===== config.mk =====
export PLATFORM = ihp-sg13g2
export DESIGN_NAME = xl_tick_gen
export DESIGN_NICKNAME = d
export VERILOG_FILES = /design/src/rtl/xl_tick_gen.sv
export SDC_FILE = /design/constraint.sdc
export NUM_CORES = 1
export LEC_CHECK = 0
export BUFFER_PORTS_ARGS = -buffer_cell sg13g2_buf_2
export CAP_MARGIN = 20
export CORE_ASPECT_RATIO = 0.9
export CORE_MARGIN = 24
export CORE_UTILIZATION = 40
export CTS_CLUSTER_SIZE = 4
export DETAILED_ROUTE_END_ITERATION = 12
export GPL_ROUTABILITY_DRIVEN = 1
export PLACE_DENSITY = 0.71
export SETUP_SLACK_MARGIN = 0.05
export SYNTH_ARGS = -nofsm -noshare
export SYNTH_HDL_FRONTEND = slang
export SYNTH_SLANG_ARGS = --single-unit

===== constraint.sdc =====
create_clock -name clk -period 2.5 [get_ports clk]
set_input_delay 0.125 -clock clk [delete_from_list [all_inputs] [get_ports clk]]
set_output_delay 0.125 -clock clk [all_outputs]
set_load 0.01 [all_outputs]

===== src/rtl/xl_tick_gen.sv =====
// -----------------------------------------------------------------------------
// xl_tick_gen
//
// Programmable periodic / one-shot tick generator. The static `period` and
// `oneshot` settings are turned into a registered single-cycle `tick` stream.
//
// A down-counter is loaded with period-1 when a run starts and reloaded at
// every terminal count. `tick` is high for the cycle that follows a terminal
// count. `period` and `oneshot` are sampled only at load and reload, so a
// change in the middle of a period takes effect at the next reload.
//
// Optional feature (macro XL_TICK_GEN_COUNT_EN):
//   defined   : tick_count counts emitted ticks and wraps modulo 2^COUNT_WIDTH.
//               Only rst clears it; disable and re-arm leave it unchanged.
//   undefined : no counter is built and tick_count is tied to zero. The port
//               is still present.
//
// Ports
//   clk        in   rising-edge clock
//   rst        in   synchronous active-high reset, wins over everything
//   enable     in   level-sensitive run request
//   oneshot    in   1 = one tick then stop, 0 = periodic
//   period     in   tick spacing in cycles, 0 = no ticks
//   tick       out  registered one-cycle pulse
//   busy       out  high while the FSM is in RUN
//   tick_count out  running tick count (zero when the counter is not built)
// -----------------------------------------------------------------------------
`default_nettype none

module xl_tick_gen #(
  parameter int unsigned PERIOD_WIDTH = 16,
  parameter int unsigned COUNT_WIDTH  = 32
) (
  input  logic                    clk,
  input  logic                    rst,
  input  logic                    enable,
  input  logic                    oneshot,
  input  logic [PERIOD_WIDTH-1:0] period,
  output logic                    tick,
  output logic                    busy,
  output logic [COUNT_WIDTH-1:0]  tick_count
);

  typedef enum logic [1:0] {
    ST_IDLE = 2'd0,
    ST_RUN  = 2'd1,
    ST_DONE = 2'd2
  } state_t;

  localparam logic [PERIOD_WIDTH-1:0] PERIOD_ZERO = {PERIOD_WIDTH{1'b0}};
  localparam logic [PERIOD_WIDTH-1:0] PERIOD_ONE  = PERIOD_WIDTH'(1'b1);

  state_t                  state_r;
  logic [PERIOD_WIDTH-1:0] cnt_r;
  logic                    oneshot_r;
  logic                    tick_r;
  logic                    busy_r;

  // A terminal count only fires while still enabled, so a disable on the
  // same edge suppresses the tick.
  logic fire_s;
  assign fire_s = (state_r == ST_RUN) && enable && (cnt_r == PERIOD_ZERO);

  // Control FSM: run state, down-counter, latched mode, tick and busy.
  always_ff @(posedge clk) begin
    if (rst) begin
      state_r   <= ST_IDLE;
      cnt_r     <= PERIOD_ZERO;
      oneshot_r <= 1'b0;
      tick_r    <= 1'b0;
      busy_r    <= 1'b0;
    end else begin
      // A tick is produced only by the terminal-count branch below.
      tick_r <= 1'b0;
      case (state_r)
        ST_IDLE: begin
          if (enable && (period != PERIOD_ZERO)) begin
            state_r   <= ST_RUN;
            cnt_r     <= period - PERIOD_ONE;
            oneshot_r <= oneshot;
            busy_r    <= 1'b1;
          end else begin
            state_r <= ST_IDLE;
            cnt_r   <= PERIOD_ZERO;
            busy_r  <= 1'b0;
          end
        end

        ST_RUN: begin
          if (!enable) begin
            state_r <= ST_IDLE;
            cnt_r   <= PERIOD_ZERO;
            busy_r  <= 1'b0;
          end else if (cnt_r != PERIOD_ZERO) begin
            cnt_r <= cnt_r - PERIOD_ONE;
          end else begin
            tick_r <= 1'b1;
            if (oneshot_r) begin
              // busy falls on the same edge that raises the single tick.
              state_r <= ST_DONE;
              cnt_r   <= PERIOD_ZERO;
              busy_r  <= 1'b0;
            end else if (period == PERIOD_ZERO) begin
              // period-1 is never formed for a zero period.
              state_r <= ST_IDLE;
              cnt_r   <= PERIOD_ZERO;
              busy_r  <= 1'b0;
            end else begin
              cnt_r     <= period - PERIOD_ONE;
              oneshot_r <= oneshot;
            end
          end
        end

        ST_DONE: begin
          // Re-arming needs enable low for at least one cycle.
          if (!enable) begin
            state_r <= ST_IDLE;
          end else begin
            state_r <= ST_DONE;
          end
          cnt_r  <= PERIOD_ZERO;
          busy_r <= 1'b0;
        end

        default: begin
          state_r   <= ST_IDLE;
          cnt_r     <= PERIOD_ZERO;
          oneshot_r <= 1'b0;
          busy_r    <= 1'b0;
        end
      endcase
    end
  end

  assign tick = tick_r;
  assign busy = busy_r;

`ifdef XL_TICK_GEN_COUNT_EN
  logic [COUNT_WIDTH-1:0] tick_count_r;

  // Tick counter: counts on every edge that sets tick and wraps naturally.
  always_ff @(posedge clk) begin
    if (rst) begin
      tick_count_r <= {COUNT_WIDTH{1'b0}};
    end else if (fire_s) begin
      tick_count_r <= tick_count_r + COUNT_WIDTH'(1'b1);
    end else begin
      tick_count_r <= tick_count_r;
    end
  end

  assign tick_count = tick_count_r;
`else
  assign tick_count = {COUNT_WIDTH{1'b0}};
`endif

endmodule

`default_nettype wire


==> key figures, run 1 <==
Outcome
  • Status: finished, final reports clean

Synth
  • Distinct cells, synth: 33
  • Syn_area_per_cell: 13.9 sq um
  • Dominant cells by area after synthesis: dfrbpq_1, o21ai_1, buf_1, xnor2_1, nor3_1
  • Sequential area share after synthesis: 35.8%
  • Synth top area share: 35.8%
  • Cells after synthesis: 197
  • Mapped cell area: 2740 sq um
  • Syn. warnings: 1
  • Flops & latches, synth: 20
  • Largest area contributor in the netlist: dfrbpq_1

Setup path
  • Worst EP arrival: 1.56 ns
  • Worst Setup Start Kind: flip-flop
  • Worst-path fanout max: 8
  • Crit path kind: flip-flop to flip-flop
  • Endpoint class of the critical path: flip-flop
  • Critical Path RT: 2.56 ns

Layout
  • Antenna Cells: 0
  • Commonest non-fill, non-tap cells in the layout: tielo, o21ai_1, buf_2
  • P&R area growth vs syn: 13.8%
  • Fraction of layout cells with a size suffix above 1: 14.9%
  • Final non-filler cell area: 3120 sq um
  • Non-Filler Instances: 242
  • Commonest non-fill, non-tap cell in the layout: tielo
  • Final #Nets: 264

Route
  • DRC Markers: 0
  • Routed wl Metal4: 73 microns
  • Max Used Layer: Metal5
  • Routed wl Metal3: 2300 microns
  • Initial DRC count: 73
  • Wl on Metal2: 2940 microns
  • Drt pass-1 iters: 4
  • Final WL: 5330 microns
  • Vias per cell: 5.14
  • DRT antenna net count: 0
  • Number of vias in the routed layout: 1,245
  • Wire length per cell: 22.0 microns

Timing
  • Worst hold margin: 0.108 ns
  • Tcrit/Tclk final: 60.3%
  • Slew at the pin closest to its max-slew limit: 0.243 ns
  • Setup TNS: 0 ns
  • Final setup vio count: 0
  • RSZ-0062 raised after global routing: no
  • Max Slew Vio Count: 0
  • Clock skew: 0.00324 ns
  • F_max: 663 MHz
  • Setup ws final: 0.992 ns
  • Max-fanout violation count: 0
  • Final min period: 1.51 ns
  • Max_slew headroom: 90.3%
  • Hold Vio Cnt, Final: 0

Clock network
  • # resized after CTS: 0
  • Number of buffers created by CTS: 5
  • Clock Path Buffers: 2
  • CTS tree: done
  • Clock Sinks: 20
  • Hold_buf cts: 0
  • CTS clk-pin slew, worst paths: 0.04 ns
  • H-tree Lvls: 2
  • Post-CTS setup buffers: 0
  • Clock Latency Late Sink: 0.19 ns
  • Root Buffer: buf_4

Die
  • FP Rows: 20
  • Well-Tap Cells: 0
  • Die Wd: 135 microns
  • Total core area: 6570 sq um
  • Die ar.: 17,100 sq um
  • Io pins: 54
  • Initial Util: 41.7%
  • Die height: 127 microns

Place
  • Placed cells: 237
  • IO Port Bufs: 21
  • DP Area: 3040 sq um
  • Gp weighted congestion: 0.483
  • Place WS: 1.00 ns
  • Post-detail-place hpwl: 4490 microns

Power
  • Leakage: 222 nW
  • Pwr/cell area: 239 nW/um^2
  • Peak VDD IR: 0.00168 V

Global routing
  • Number of global-route vias before repair: 1,276
  • Initial antenna violation count: 0
  • Grt total ovfl: 0
  • Global-route wire length before repair: 8050 microns
  • Largest net degree at the start of global routing: 9
  • Gr usage total: 4.28%

Hold path
  • Worst min path class: input port to flip-flop

Flow run
  • Max Cap Viol: 0
## worst max-delay path: stages (launching register included)
cell and delay [ns]:
dfrbpq_1 0.22, nor4_2 0.21, and4_1 0.27, a21oi_2 0.08
nor3_2 0.17, nand2_2 0.13, buf_1 0.18, o21ai_1 0.12
## area by class of cell
class | instances | area (sq um)
tie | 52 | 377
timing repair buffer | 24 | 212
clock buffer | 5 | 72.6
inverter | 5 | 27.2
multi-input combinational | 136 | 1450
sequential | 20 | 980
fill | 423 | 3450
## sequential cells by signal (all words and copies together) (netlist names)
name	flops
state_r	1
cnt_r	16
oneshot_r	1
tick	1
busy	1
## logic make-up after synthesis
group	Yosys count	synth area share, %
DFF	20	35.8
AOI/OAI and AO/OA	39	13.8
muxes	4	2.65
xor gates and xnor gates	13	6.89
and+or+nand+nor	80	29.5
buffers and inverters	39	10.9
other	2	0.530
## per-stage QoR
stage | utilization [%] | total power (W)
final | 47.5 | 0.000744
after global routing | 47.5 | 0.000781
after CTS | 47.5 | 0.000747
after detailed placement | 46.4 | 0.000603
after global placement | 46.4 | 0.000603
after floorplan | - | 0.000585
## cells in the mapped netlist (all sizes together)
| cell type | count |
|---|---|
| inv | 5 |
| a21o | 2 |
| a21oi | 7 |
| and4 | 1 |
| a22oi | 3 |
| a221oi | 1 |
| or3 | 2 |
| o21ai | 26 |
| nand2b | 10 |
| nand3 | 2 |
| dfrbpq | 20 |
| xor2 | 5 |
| nand2 | 12 |
| buf | 34 |
| and3 | 2 |
| nor4 | 8 |
| nor2 | 7 |
| or2 | 1 |
| tiehi | 1 |
| nor2b | 11 |
| nor3 | 15 |
| mux2 | 4 |
| tielo | 1 |
| and2 | 7 |
| or4 | 2 |
| xnor2 | 8 |
## power by group
part,total [W],switching (W),internal [W]
registers,0.000469,0.0000133,0.000455
clock network,0.000142,0.0000680,0.0000734
logic,0.000134,0.0000773,0.0000567
total,0.000744,0.000158,0.000585
## final timing paths
path / from / endpoint / slack (ns) / cells after the start
hold reg to reg: cnt_r[15] / cnt_r[15] / 0.32 / 2
setup / recovery: cnt_r[12] / cnt_r[8] / 0.99 / 7
setup reg to reg: cnt_r[12] / cnt_r[8] / 0.99 / 7
hold / removal: rst / busy / 0.11 / 2
## routing by layer
metal   GRT usage [%]  up-vias
Metal3           6.98       20
Metal4              0        2
Metal2           10.5      523
Metal5              0        -
Metal1              -      700
(Power assumes the default switching activity.)
==> run 2: changes to the inputs <==
==> constraint.sdc (replaced) <==
create_clock -name clk -period 1.6 [get_ports clk]
set_input_delay 0.08 -clock clk [delete_from_list [all_inputs] [get_ports clk]]
set_output_delay 0.08 -clock clk [all_outputs]
set_load 0.01 [all_outputs]
==> key figures, run 2 (synthesis results as in run 1) <==
Timing
  • Hold Vio Cnt, Final: 0
  • Max Slew Vio Count: 0
  • F_max: 719 MHz
  • Max_slew headroom: 90.9%
  • Final min period: 1.39 ns
  • Max-fanout violation count: 0
  • Tcrit/Tclk final: 86.9%
  • Setup TNS: 0 ns
  • Final setup vio count: 0
  • Slew at the pin closest to its max-slew limit: 0.228 ns
  • RSZ-0062 raised after global routing: no
  • Clock skew: 0.00306 ns

Clock network
  • Root Buffer: buf_4
  • Clock Path Buffers: 2
  • Number of buffers created by CTS: 5
  • Clock Sinks: 20
  • Clock Latency Late Sink: 0.19 ns
  • H-tree Lvls: 2
  • CTS tree: done
  • CTS clk-pin slew, worst paths: 0.04 ns

Power
  • Peak VDD IR: 0.00366 V
  • Pwr/cell area: 372 nW/um^2
  • Cell-internal power: 0.000923 W
  • Leakage: 225 nW
  • Logic pwr share: 18.9%
  • Switching power total: 0.000254 W
  • Clock share of power: 18.8%
  • Switch share: 21.6%
  • Seq pwr share: 62.3%
  • Pwr Total: 0.00118 W

Route
  • Drt pass-1 iters: 4
  • Number of vias in the routed layout: 1,288
  • Initial DRC count: 64
  • DRT antenna net count: 0
  • DRC Markers: 0
  • Wire length per cell: 22.6 microns
  • Final WL: 5560 microns
  • Vias per cell: 5.24

Setup path
  • Worst-path fanout max: 6
  • Worst Setup Start Kind: flip-flop
  • FF-to-FF setup slack: 0.21 ns
  • Crit path max-delay family: simple AND/OR/NAND/NOR gates
  • Reg2Reg Capture Point: cnt_r[7]
  • Worst EP arrival: 1.45 ns
  • Slowest-stage cell, CP: and4_1
  • Critical Path RT: 1.66 ns
  • Crit path largest cell delay: 0.27 ns
  • Bufs and invs on worst path: 1
  • Crit path kind: flip-flop to flip-flop
  • Worst R2R Path Depth: 7
  • Endpoint class of the critical path: flip-flop
  • Launching point of the worst reg2reg path: cnt_r[12]
  • CP cell instances: nor4_2, and4_1, a21oi_2, nor3_2, nand2_2, buf_2, o21ai_1

Die
  • Well-Tap Cells: 0
  • Die height: 127 microns
  • Total core area: 6570 sq um
  • Initial Util: 41.7%
  • FP Rows: 20
  • Die Wd: 135 microns
  • Die ar.: 17,100 sq um
  • Io pins: 54

Hold path
  • Hold path start: rst
  • Worst min path class: input port to flip-flop
  • Hold path depth: 2
  • Hold endpoint: busy

Global routing
  • Gr usage total: 4.54%
  • Initial antenna violation count: 0
  • Grt total ovfl: 0
  • Largest net degree at the start of global routing: 9
  • Global-route wire length before repair: 8510 microns
  • Number of global-route vias before repair: 1,375

Flow run
  • Max Cap Viol: 0

Outcome
  • Status: finished, final reports clean

Layout
  • Largest register FFs: 16
  • Largest register by flop count: cnt_r
  • P&R area growth vs syn: 15.4%
  • Antenna Cells: 0
  • Commonest non-fill, non-tap cells in the layout: tielo, o21ai_1, buf_2
  • Fraction of layout cells with a size suffix above 1: 16.3%
  • Final #Nets: 268
  • Commonest non-fill, non-tap cell in the layout: tielo

Place
  • Gp weighted congestion: 0.484
  • IO Port Bufs: 21
  • Post-detail-place hpwl: 4740 microns
==> run 2: cell count changes in the layout (fill, tap and decap cells not counted), sizes merged <==
cell / previous run / this run
buf: 29 / 33
==> run 2: area by class of cell <==
cell class | instances | area [sq um]
fillers | 397 | 3410
tie cells | 52 | 377
clock buffers | 5 | 72.6
multi-input cells | 136 | 1450
flip-flops and latches | 20 | 980
repair buffers | 28 | 252
inverters | 5 | 27.2
==> run 2: stage by stage <==
step	cells	utilization, %	hold slack, ns	setup WS [ns]	area, sq um
floorplan	247	-	0.141	0.366	3100
global placement	238	46.5	0.255	0.196	3050
detailed placement	238	46.5	0.263	0.138	3050
CTS	243	47.6	0.0572	0.125	3130
global route	246	48.1	0.0567	0.119	3160
finish	246	48.1	0.0640	0.209	3160
==> run 2: power by group through the flow <==
stage	Clock (W)	Combinational (W)	Sequential [W]
6_report	0.000221	0.000223	0.000733
5_1_grt	0.000248	0.000249	0.000735
4_1_cts	0.000227	0.000210	0.000732
3_5_place_dp	0	0.000209	0.000740
3_3_place_gp	0	0.000206	0.000739
2_1_floorplan	0	0.000179	0.000735
==> run 2: what timing repair did <==
action,in CTS,in global routing
hold buffers,0,0
setup buffers,0,3
setup endpoints to repair,0,7
resized for setup,0,1
==> run 2: worst max-delay path by stage <==
stage / from / end / slack (ns) / cells past startpoint
after CTS: cnt_r[12] / cnt_r[13] / 0.12 / 7
after global placement: cnt_r[12] / cnt_r[10] / 0.20 / 7
after floorplan: cnt_r[12] / cnt_r[6] / 0.37 / 8
after global routing: cnt_r[12] / cnt_r[7] / 0.12 / 7
final: cnt_r[12] / cnt_r[7] / 0.21 / 7
after detailed placement: cnt_r[12] / cnt_r[13] / 0.14 / 7
==> run 2: metal layers <==
metal	global-route usage, %	routed length [microns]	up-vias	part of all wire [%]
Metal1	-	-	712	-
Metal2	11.3	3020	554	54
Metal3	7.30	2430	22	44
Metal4	0	110	0	2.0
Metal5	0	0	-	0
